## config.mk

```make
export PLATFORM = asap7
export DESIGN_NAME = rcs_seq_addsub
export DESIGN_NICKNAME = d
export VERILOG_FILES = /design/src/rtl/rcs_seq_addsub.sv
export SDC_FILE = /design/constraint.sdc
export NUM_CORES = 1
export LEC_CHECK = 0
export BUFFER_PORTS_ARGS = -buffer_cell BUFx2_ASAP7_75t_R
export CORE_UTILIZATION = 35
export CORNER = TC
export DETAILED_ROUTE_END_ITERATION = 10
export MAX_ROUTING_LAYER = M5
export SETUP_SLACK_MARGIN = 5.0
export SLEW_MARGIN = 0
export SYNTH_ARGS = -nofsm -noshare
export SYNTH_HDL_FRONTEND = slang
export SYNTH_SLANG_ARGS = --single-unit
export TNS_END_PERCENT = 20
```

## constraint.sdc

```tcl
# times in ps, capacitances in fF
create_clock -name clk -period 420 [get_ports clk]
set_input_delay 84 -clock clk [delete_from_list [all_inputs] [get_ports clk]]
set_output_delay 84 -clock clk [all_outputs]
set_load 1 [all_outputs]
```

## src/rtl/rcs_seq_addsub.sv

```systemverilog
`default_nettype none
// ============================================================================
// Module   : rcs_seq_addsub
// Brief    : Multi-cycle ripple add/subtract unit. Consumes DIGIT bits per
//            clock through a registered carry, returns result plus carry,
//            signed-overflow and zero flags over a valid/ready handshake.
// Revision : 1.0 - initial release
// ============================================================================
module rcs_seq_addsub #(
  parameter int WIDTH = 16,
  parameter int DIGIT = 4
) (
  input  logic             clk,
  input  logic             rst,
  input  logic             in_valid,
  output logic             in_ready,
  input  logic [WIDTH-1:0] in_A,
  input  logic [WIDTH-1:0] in_B,
  input  logic             in_Cin,
  input  logic             in_mode,
  output logic             out_valid,
  input  logic             out_ready,
  output logic [WIDTH-1:0] out_Res,
  output logic             out_Cout,
  output logic             out_Ovf,
  output logic             out_Zero
);

  localparam int N  = WIDTH / DIGIT;
  localparam int CW = (N > 1) ? $clog2(N) : 1;
  localparam logic [CW-1:0] LAST_STEP = CW'(N - 1);

  localparam logic [1:0] S_IDLE = 2'd0;
  localparam logic [1:0] S_RUN  = 2'd1;
  localparam logic [1:0] S_DONE = 2'd2;

  logic [1:0]       state;
  logic [WIDTH-1:0] a_sr;
  logic [WIDTH-1:0] b_sr;
  logic             carry;
  logic [CW-1:0]    step;

  logic             accept;
  logic             run_step;
  logic             last_step;
  logic [DIGIT:0]   digit_sum;
  logic             msb_cin;
  logic [WIDTH-1:0] res_next;

  // Reset dominates the ready indication so nothing is taken while rst is high.
  assign in_ready  = (state == S_IDLE) && !rst;
  assign out_valid = (state == S_DONE);
  assign accept    = in_valid && in_ready;
  assign run_step  = (state == S_RUN);
  assign last_step = run_step && (step == LAST_STEP);

  // One digit of the ripple chain; carry stays registered between digits.
  assign digit_sum = {1'b0, a_sr[DIGIT-1:0]} + {1'b0, b_sr[DIGIT-1:0]} + {{DIGIT{1'b0}}, carry};

  // Carry into the MSB recovered from the MSB's own sum bit and operands.
  assign msb_cin = a_sr[DIGIT-1] ^ b_sr[DIGIT-1] ^ digit_sum[DIGIT-1];

  // The result shift register holds only the upper WIDTH-DIGIT bits; the
  // current digit always supplies the top, so the final value needs no
  // extra shift cycle.
  generate
    if (N > 1) begin : g_multi_step
      logic [WIDTH-DIGIT-1:0] res_sr;

      assign res_next = {digit_sum[DIGIT-1:0], res_sr};

      // Accumulate completed digits, lowest digit ending at bit 0.
      always_ff @(posedge clk) begin
        if (rst) begin
          res_sr <= '0;
        end else if (run_step) begin
          res_sr <= res_next[WIDTH-1:DIGIT];
        end
      end
    end else begin : g_single_step
      assign res_next = digit_sum[DIGIT-1:0];
    end
  endgenerate

  // Control FSM, operand shifters, carry and result/flag registers.
  always_ff @(posedge clk) begin
    if (rst) begin
      state    <= S_IDLE;
      a_sr     <= '0;
      b_sr     <= '0;
      carry    <= 1'b0;
      step     <= '0;
      out_Res  <= '0;
      out_Cout <= 1'b0;
      out_Ovf  <= 1'b0;
      out_Zero <= 1'b0;
    end else begin
      case (state)
        S_IDLE: begin
          if (accept) begin
            a_sr  <= in_A;
            b_sr  <= in_mode ? ~in_B : in_B;
            carry <= in_Cin;
            step  <= '0;
            state <= S_RUN;
          end
        end
        S_RUN: begin
          a_sr  <= a_sr >> DIGIT;
          b_sr  <= b_sr >> DIGIT;
          carry <= digit_sum[DIGIT];
          step  <= step + 1'b1;
          if (last_step) begin
            out_Res  <= res_next;
            out_Cout <= digit_sum[DIGIT];
            out_Ovf  <= msb_cin ^ digit_sum[DIGIT];
            out_Zero <= (res_next == '0);
            state    <= S_DONE;
          end
        end
        S_DONE: begin
          if (out_ready) begin
            state <= S_IDLE;
          end
        end
        default: begin
          state <= S_IDLE;
        end
      endcase
    end
  end

endmodule
`default_nettype wire
```

==> reports/metrics.cfg, run 1 <==
[critical_path]
required_ps=471
critPathCaptureType=flip-flop
path_class=reg2reg
cp.arrival_ps=399
reg2reg_to=out_Zero
critPathCapture=out_Zero
timing.rr.start=b_sr[0]
path_max_fanout=2
worstSetupStartpoint=b_sr[0]
r2r_slack_ps=73
start_kind=flip-flop
rr_worst_depth=9

[synth]
syn_avg_cell_area_um2=0.129
synth_cell_types=27
synth.area.top_cells=DFFHQNx1, OA211x2, AO21x1
yosysWarnings=1
yosysTopAreaCell=DFFHQNx1
synth_area_um2=50.0
ys_seq_area_frac=0.396
syn_inst=389
yosysTopAreaCellShare=0.396
synth-seq-cells=68
syn_nets=430

[final_layout]
antenna_cells=0
final_common_cell=DFFHQNx1
multi_input_area_um2=24.4
seq_area_um2=19.8
final_cell_mix=DFFHQNx1, INVx1, BUFx2
nets=470
syn2layout_area_growth_pct=13.0
fillers=725
layout-drive-gt1-share=0.376

[cts]
cts_inserted_buffers=9
postCtsResizedCells=0
cts_root_buffer=BUFx4
clockBufferDepth=2
clk_pin_slew_ps=23
htree_levels=3
clock_sinks=68
clk_latency_ps=63
postCtsSetupBuffers=0
cts_tree=done
cts_hold_buf=0

[die]
initial_core_util=0.363
rows=43
die_h_um=14.0
num_io_pins=59
fp.coreArea_um2=138
die_w_um=14.0
die-area_um2=195

[timing]
rsz0062_at_grt=no
finalMaxSlewViolations=0
tightestPinTransition_ps=172
finalCritPeriodShare=0.827
finalSetupViolations=0
hold_viol_final=0
slew_headroom=0.463
finClkSkew_ps=3.69
post-route-min-period_ps=347
fin_hold_ws_ps=41.2
tns_ps=0
max_freq_mhz=2880

[power_and_ir_drop]
clockPowerShare=0.354
peakVddDrop_mv=2.43
p_switching_mw=0.123
p_seq_frac=0.462
p_comb_frac=0.183
p_leak_nw=48.5
sw_frac_of_total=0.262
power.density_nw_per_um2=8300
internal_power_mw=0.346

[global_routing]
grt_pass1_wl_um=1500
overflow=0
grtUsageTotal=0.0783
grt_max_degree=59
grt_pass1_vias=3216

[route]
wl_um=915
viasPerCell=6.35
m3WireLength_um=426
antenna_left=0
wl_per_cell_um=1.76
via_count=3304
drtIter0Drc=99
wl_m4_um=58
dr.pass1.iters=4
wirelength_m2_um=389
drc=0

[flow_run]
maxCapViolations=0

[place]
place.gp.congestion=0.550
dpl.hpwl_um=621
port_buffers=58

[run_status]
status=complete, no violations

[min_path]
hp-class=in2reg

==> layout make-up <==
class / instances / share of cell area
inverters: 64 / 0.0506
clock buffers: 12 / 0.0338
multi-input cells: 224 / 0.432
flip-flops and latches: 68 / 0.351
clock inverters: 4 / 0.00516
well taps: 86 / 0.0444
repair buffers: 62 / 0.0831
==> through the flow <==
| stage | worst slack, ps | area (um^2) | instances | util | power (mW) |
|---|---|---|---|---|---|
| 2_1_floorplan | 61.4 | 50.0 | 389 | - | 0.300 |
| 3_3_place_gp | 74.4 | 54.3 | 504 | 0.394 | 0.310 |
| 3_5_place_dp | 71.4 | 54.3 | 504 | 0.394 | 0.311 |
| 4_1_cts | 73.6 | 56.5 | 520 | 0.410 | 0.472 |
| 5_1_grt | 60.5 | 56.5 | 520 | 0.410 | 0.483 |
| 6_report | 72.6 | 56.5 | 520 | 0.410 | 0.469 |
==> critical path: stages (launching register included) <==
cell      delay (ps)
DFFHQNx1          51
INVx1             20
FAx1              34
MAJx2             37
MAJx2             29
INVx1             13
FAx1              52
AND5x1            47
AND4x1            34
AO21x1            18
==> power by group through the flow <==
stage	logic, mW	registers (mW)	clock network (mW)
after global placement	0.0857	0.225	0
after detailed placement	0.0864	0.225	0
after CTS	0.0866	0.217	0.168
final	0.0860	0.217	0.166
after global routing	0.0908	0.218	0.175
after floorplan	0.0770	0.223	0
==> cell families (layout without fill, tap and decap cells) <==
logic type / Yosys count / after routing / share of synthesized area
compound gates: 131 / 131 / 0.283
xor+xnor: 19 / 19 / 0.0609
fa+ha+maj: 5 / 5 / 0.0175
buf+inv: 97 / 142 / 0.116
flops: 68 / 68 / 0.396
simple gates: 69 / 69 / 0.126
==> flip-flops by register name, indices dropped and copies added, names as in the netlist <==
register             count
out_Cout                 1
b_sr                    16
step                     2
carry                    1
out_Ovf                  1
a_sr                    16
out_Zero                 1
out_Res                 16
state                    2
g_multi_step.res_sr     12
==> layer usage <==
| metal | vias to the layer above | GRT usage | share of wire |
|---|---|---|---|
| M7 | - | - | 0 |
| M6 | 0 | - | 0 |
| M5 | 0 | 0.0239 | 0.045 |
| M4 | 34 | 0.0235 | 0.063 |
| M3 | 135 | 0.110 | 0.47 |
| M2 | 1749 | 0.139 | 0.43 |
| M1 | 1386 | - | - |
==> worst min-delay path by stage <==
| stage | start | endpoint | slack, ps | cells past startpoint |
|---|---|---|---|---|
| 2_1_floorplan | out_Ovf | out_Ovf | 64 | 2 |
| 3_3_place_gp | a_sr[15] | a_sr[15] | 66 | 2 |
| 3_5_place_dp | out_Ovf | out_Ovf | 67 | 2 |
| 4_1_cts | out_ready | state[1] | 40 | 3 |
| 5_1_grt | out_ready | state[1] | 38 | 3 |
| 6_report | out_ready | state[1] | 41 | 3 |
==> cells in the mapped netlist <==
library cell	instances
AND2x2	3
AND3x1	15
AND4x1	5
AND4x2	1
AND5x1	2
AO21x1	52
AOI211x1	1
AOI21x1	11
AOI22x1	12
BUFx2	21
BUFx3	6
BUFx6f	6
DFFHQNx1	68
FAx1	3
INVx1	63
INVx5	1
MAJx2	2
NAND2x1	34
NAND2x2	2
NOR2x1	1
OA211x2	54
OA21x2	1
OR2x2	1
OR3x1	4
OR4x1	1
XNOR2x2	15
XOR2x2	4
Power figures use the tool's default switching activity.
==> run 2, diff against run 1 <==
clock period = 330 ps   (was 420 ps; I/O delays follow)
==> run 2 against run 1 <==
Compared with the run above:
- count of clock-buffer cells in the layout rose by 3
- maximum frequency increased by 8.2%
- non-clock buffer count increased by 10
- via count increased by 1.8%
- design area up 0.62%
- sequential share of layout area down 0.22 points
- clock skew down 0.18 ps
- routed wire length down 0.66%
- critical path type unchanged
- largest power group unchanged
- highest routed layer unchanged
==> reports/metrics.cfg, run 2 (synthesis results as in run 1) <==
[run_status]
status=complete, no violations

[critical_path]
path_max_fanout=2  ; unchanged
required_ps=380  ; -91 ps
start_kind=flip-flop
critPathCaptureType=flip-flop
crit_slowest_cell=DFFHQNx1
path_class=reg2reg
rr_worst_depth=9  ; unchanged
path_cells=INVx2 -> FAx1 -> MAJx2 -> MAJx2 -> INVx2 -> FAx1 -> AND5x1 -> AND4x1 -> AO21x1
cp.arrival_ps=371  ; -28 ps
cpPeakStageDelay_ps=54  ; +3 ps

[die]
die-area_um2=195  ; unchanged
rows=43  ; unchanged
num_io_pins=59  ; unchanged
initial_core_util=0.363  ; unchanged
die_w_um=14.0  ; unchanged
fp.coreArea_um2=138  ; unchanged
die_h_um=14.0  ; unchanged

[final_layout]
antenna_cells=0  ; unchanged
reg_top3=a_sr x16, b_sr x16, out_Res x16
seq_area_um2=19.8  ; unchanged
syn2layout_area_growth_pct=13.7
nets=480  ; +2.1%
multi_input_area_um2=24.5  ; +0.24%
layout-drive-gt1-share=0.399  ; +0.0231
final_common_cell=DFFHQNx1
fillers=707  ; -2.5%
final_cell_mix=DFFHQNx1, BUFx2, INVx1

[min_path]
hold_path_depth=3  ; unchanged
hp-class=in2reg

[timing]
finalMaxSlewViolations=0  ; unchanged
max_freq_mhz=3120  ; +8.2%
finalSetupViolations=0  ; unchanged
tns_ps=0  ; unchanged
finalCritPeriodShare=0.973  ; +0.145
slew_headroom=0.701  ; +0.239
rsz0062_at_grt=yes
tightestPinTransition_ps=95.5  ; -76.3 ps
hold_viol_final=0  ; unchanged
finClkSkew_ps=3.51  ; -0.177 ps
fin_ws_ps=9.01  ; -63.6 ps
post-route-min-period_ps=321  ; -26.4 ps

[global_routing]
grt_pass1_wl_um=1470  ; -2.3%
grt_max_degree=57  ; -3.4%
grtUsageTotal=0.0765  ; -0.00177
grt_pass1_vias=3249  ; +1.0%
overflow=0  ; unchanged

[route]
antenna_left=0  ; unchanged
via_count=3363  ; +1.8%
drtIter0Drc=96  ; -3.0%
drc=0  ; unchanged
wl_per_cell_um=1.72  ; -2.5%
viasPerCell=6.35  ; -0.13%
dr.pass1.iters=4  ; unchanged
wl_um=909  ; -0.66%

[cts]
clk_latency_ps=62  ; about the same
clk_pin_slew_ps=21  ; about the same
cts_inserted_buffers=9  ; unchanged
cts_tree=done
clockBufferDepth=2  ; unchanged
htree_levels=3  ; unchanged
cts_root_buffer=BUFx4
clock_sinks=68  ; unchanged
cts_hold_buf=0  ; unchanged

[power_and_ir_drop]
power.density_nw_per_um2=9590  ; +16%
p_total_mw=0.545  ; +16%
p_leak_nw=49.0  ; +1.0%
peakVddDrop_mv=2.47  ; +1.4%

[place]
pre_cts_ws_ps=0.310  ; -71.1 ps
port_buffers=58  ; unchanged
place.gp.congestion=0.542  ; -1.5%
dpl.hpwl_um=646  ; +4.1%

[flow_run]
maxCapViolations=0  ; unchanged

-- run 2: worst max-delay path, delay by kind of cell, from the launching register on --
| kind | cells | cell delay [ps] |
|---|---|---|
| buffers and inverters | 2 | 25 |
| flip-flops | 1 | 54 |
| AO/OA/AOI/OAI | 1 | 16 |
| AND/OR/NAND/NOR | 2 | 76 |
| adder cells (fa/ha/maj) | 4 | 136 |
-- run 2: timing repair --
item	in CTS	in global routing
pin swaps	2	6
setup buffers	1	1
gates resized for setup	1	2
endpoints found under the setup margin	1	3
-- run 2: layer usage --
| metal | track usage | wire length, um | vias up |
|---|---|---|---|
| M7 | - | 0 | - |
| M6 | - | 0 | 0 |
| M5 | 0.0194 | 32 | 0 |
| M4 | 0.0225 | 69 | 33 |
| M3 | 0.118 | 441 | 159 |
| M2 | 0.127 | 364 | 1765 |
| M1 | - | - | 1406 |
-- run 2: area by class of cell --
cell class / instances / share of cell area
clock inverter: 1 / 0.00128
tap: 86 / 0.0441
inverter: 64 / 0.0510
sequential: 68 / 0.349
timing repair buffer: 72 / 0.0990
multi-input combinational: 224 / 0.430
clock buffer: 15 / 0.0254
-- run 2: worst paths after layout --
kind	slack (ps)	from	to
worst min register to register	66	a_sr[15]	a_sr[15]
worst max-delay path	9	a_sr[0]	out_Zero
worst max register to register	9	a_sr[0]	out_Zero
worst min-delay path	25	in_A[15]	a_sr[15]
-- run 2: metrics by stage --
| stage | cell area [um^2] | hold WS, ps | util | instances |
|---|---|---|---|---|
| 2_1_floorplan | 50.1 | 64.1 | - | 389 |
| 3_3_place_gp | 55.0 | 66.3 | 0.399 | 512 |
| 3_5_place_dp | 55.0 | 66.7 | 0.399 | 512 |
| 4_1_cts | 56.7 | 24.9 | 0.411 | 529 |
| 5_1_grt | 56.9 | 22.7 | 0.412 | 530 |
| 6_report | 56.9 | 25.4 | 0.412 | 530 |
-- run 2: power breakdown --
part	total, mW	leakage (nW)	internal (mW)	switching [mW]
sequential	0.276	15.3	0.264	0.0121
combinational	0.116	32.1	0.0619	0.0536
clock	0.154	1.70	0.0728	0.0809
total	0.545	49.0	0.398	0.147
==> run 3, diff against run 2 <==
CORE_ASPECT_RATIO = 1.4   (was default)
==> run 3 against run 2 <==
Compared with the run above:
- sequential power hardly changed
- clock power rose by 8%
- highest routed layer unchanged
- register-to-register slack hardly changed
- worst hold slack lost 0.10 ps
- critical path depth unchanged
- global-route usage grew 0.29 points
==> reports/metrics.cfg, run 3 (synthesis results as in run 1) <==
[run_status]
status=complete, no violations

[global_routing]
grtUsageTotal=0.0794  ; +0.00287
grt_pass1_vias=3348  ; +3.0%
grt_pass1_wl_um=1540  ; +5.3%
grt_max_degree=59  ; +3.5%
overflow=0  ; unchanged

[die]
num_io_pins=59  ; unchanged
die_w_um=12.1  ; -13%
die-area_um2=195  ; +0.33%
fp.coreArea_um2=141  ; +2.2%
rows=52  ; +21%
initial_core_util=0.355  ; -0.00795
die_h_um=16.1  ; +16%

[critical_path]
r2r_slack_ps=9  ; about the same
rr_worst_depth=9  ; unchanged
start_kind=flip-flop
path_max_fanout=2  ; unchanged
cp.arrival_ps=372  ; about the same
critPathCaptureType=flip-flop
path_class=reg2reg
timing.rr.start=a_sr[0]
required_ps=381  ; about the same
reg2reg_to=out_Zero

[route]
maxUsedRoutingLayer=M5
wl_m4_um=55  ; -20%
antenna_left=0  ; unchanged
dr.pass1.iters=3  ; -1
viasPerCell=6.04  ; -4.8%
wirelength_m2_um=387  ; +6.3%
drtIter0Drc=116  ; +21%
m3WireLength_um=465  ; +5.4%
drc=0  ; unchanged
wl_um=944  ; +3.9%
via_count=3303  ; -1.8%
wl_per_cell_um=1.73  ; +0.62%

[cts]
cts_hold_buf=0  ; unchanged
htree_levels=3  ; unchanged
clockBufferDepth=2  ; unchanged
cts_inserted_buffers=9  ; unchanged
cts_root_buffer=BUFx4
cts_tree=done
postCtsSetupBuffers=0  ; -1
clk_pin_slew_ps=22  ; about the same
clk_latency_ps=62  ; about the same
clock_sinks=68  ; unchanged

[timing]
finalSetupViolations=0  ; unchanged
max_freq_mhz=3110  ; about the same
finalCritPeriodShare=0.973  ; about the same
hold_viol_final=0  ; unchanged
fin_hold_ws_ps=25.3  ; -0.101 ps
post-route-min-period_ps=321  ; +0.269 ps
finClkSkew_ps=3.40  ; -0.111 ps
slew_headroom=0.569  ; -0.132
tns_ps=0  ; unchanged
finalMaxSlewViolations=0  ; unchanged
tightestPinTransition_ps=138  ; +42.4 ps
rsz0062_at_grt=yes

[min_path]
min_to=a_sr[15]
hold_path_depth=3  ; unchanged
min-delay-start=in_A[15]
hp-class=in2reg

[final_layout]
nets=479  ; -0.21%
final_common_cell=DFFHQNx1
reg_top3=a_sr x16, b_sr x16, out_Res x16
fillers=720  ; +1.8%
fin_cells=547  ; +3.2%
syn2layout_area_growth_pct=14.5
antenna_cells=0  ; unchanged
seq_area_um2=19.8  ; unchanged
design_area_um2=57.3  ; +0.72%
multi_input_area_um2=24.4  ; -0.24%
final_cell_mix=DFFHQNx1, INVx1, BUFx2
layout-drive-gt1-share=0.397  ; -0.00136

[place]
dp_cells=531  ; +3.7%
port_buffers=58  ; unchanged
dpl.hpwl_um=673  ; +4.2%
dpl_cell_area_um2=55.6  ; +1.0%
place.gp.congestion=0.573  ; +5.8%

[power_and_ir_drop]
peakVddDrop_mv=3.03  ; +23%
power.density_nw_per_um2=9690  ; +1.1%
p_leak_nw=48.8  ; -0.42%
p_total_mw=0.555  ; +1.8%

[flow_run]
maxCapViolations=0  ; unchanged

run 3: power breakdown:
part / switching [mW] / leakage (nW) / internal (mW)
Combinational: 0.0528 / 31.6 / 0.0594
Clock: 0.0876 / 1.95 / 0.0791
Sequential: 0.0126 / 15.3 / 0.263
Total: 0.153 / 48.8 / 0.402
run 3: layer usage:
metal,global-route usage,vias up
M1,-,1404
M2,0.132,1760
M3,0.122,108
M4,0.0202,31
M5,0.0230,0
M6,-,0
M7,-,-
run 3: final cells by class:
type | instances | area share
clock buffers | 13 | 0.0249
clock inverters | 3 | 0.00382
inverters | 64 | 0.0509
multi-input cells | 224 | 0.426
flip-flops and latches | 68 | 0.346
well taps | 104 | 0.0530
repair buffers | 71 | 0.0947
run 3: how the worst max path moves through the flow:
stage | depth (start not counted) | start | slack [ps] | endpoint
after floorplan | 9 | a_sr[0] | -24 | out_Zero
after global placement | 9 | b_sr[0] | 4 | out_Zero
after detailed placement | 9 | a_sr[0] | -2 | out_Zero
after CTS | 9 | b_sr[0] | 11 | out_Zero
after global routing | 9 | a_sr[0] | -1 | out_Zero
final | 9 | a_sr[0] | 9 | out_Zero
run 3: worst max-delay path, stage by stage, from the launching register on:
cell and delay [ps]:
DFFHQNx1 55, INVx2 15, FAx1 24, MAJx2 32, MAJx2 29, INVx2 11
FAx1 49, AND5x1 46, AND4x1 30, AO21x1 17
run 3: timing repair:
| item | CTS | global route |
|---|---|---|
| endpoints found under the hold margin | 0 | 0 |
| pin swaps | 2 | 1 |
| setup endpoints to repair | 1 | 1 |
| gates resized for setup | 2 | 0 |
run 3: through the flow:
step                setup slack, ps  utilization
global route                  -1.42        0.406
global placement               3.77        0.394
detailed placement            -1.82        0.394
finish                         8.75        0.406
CTS                            11.4        0.406
floorplan                     -23.7            -
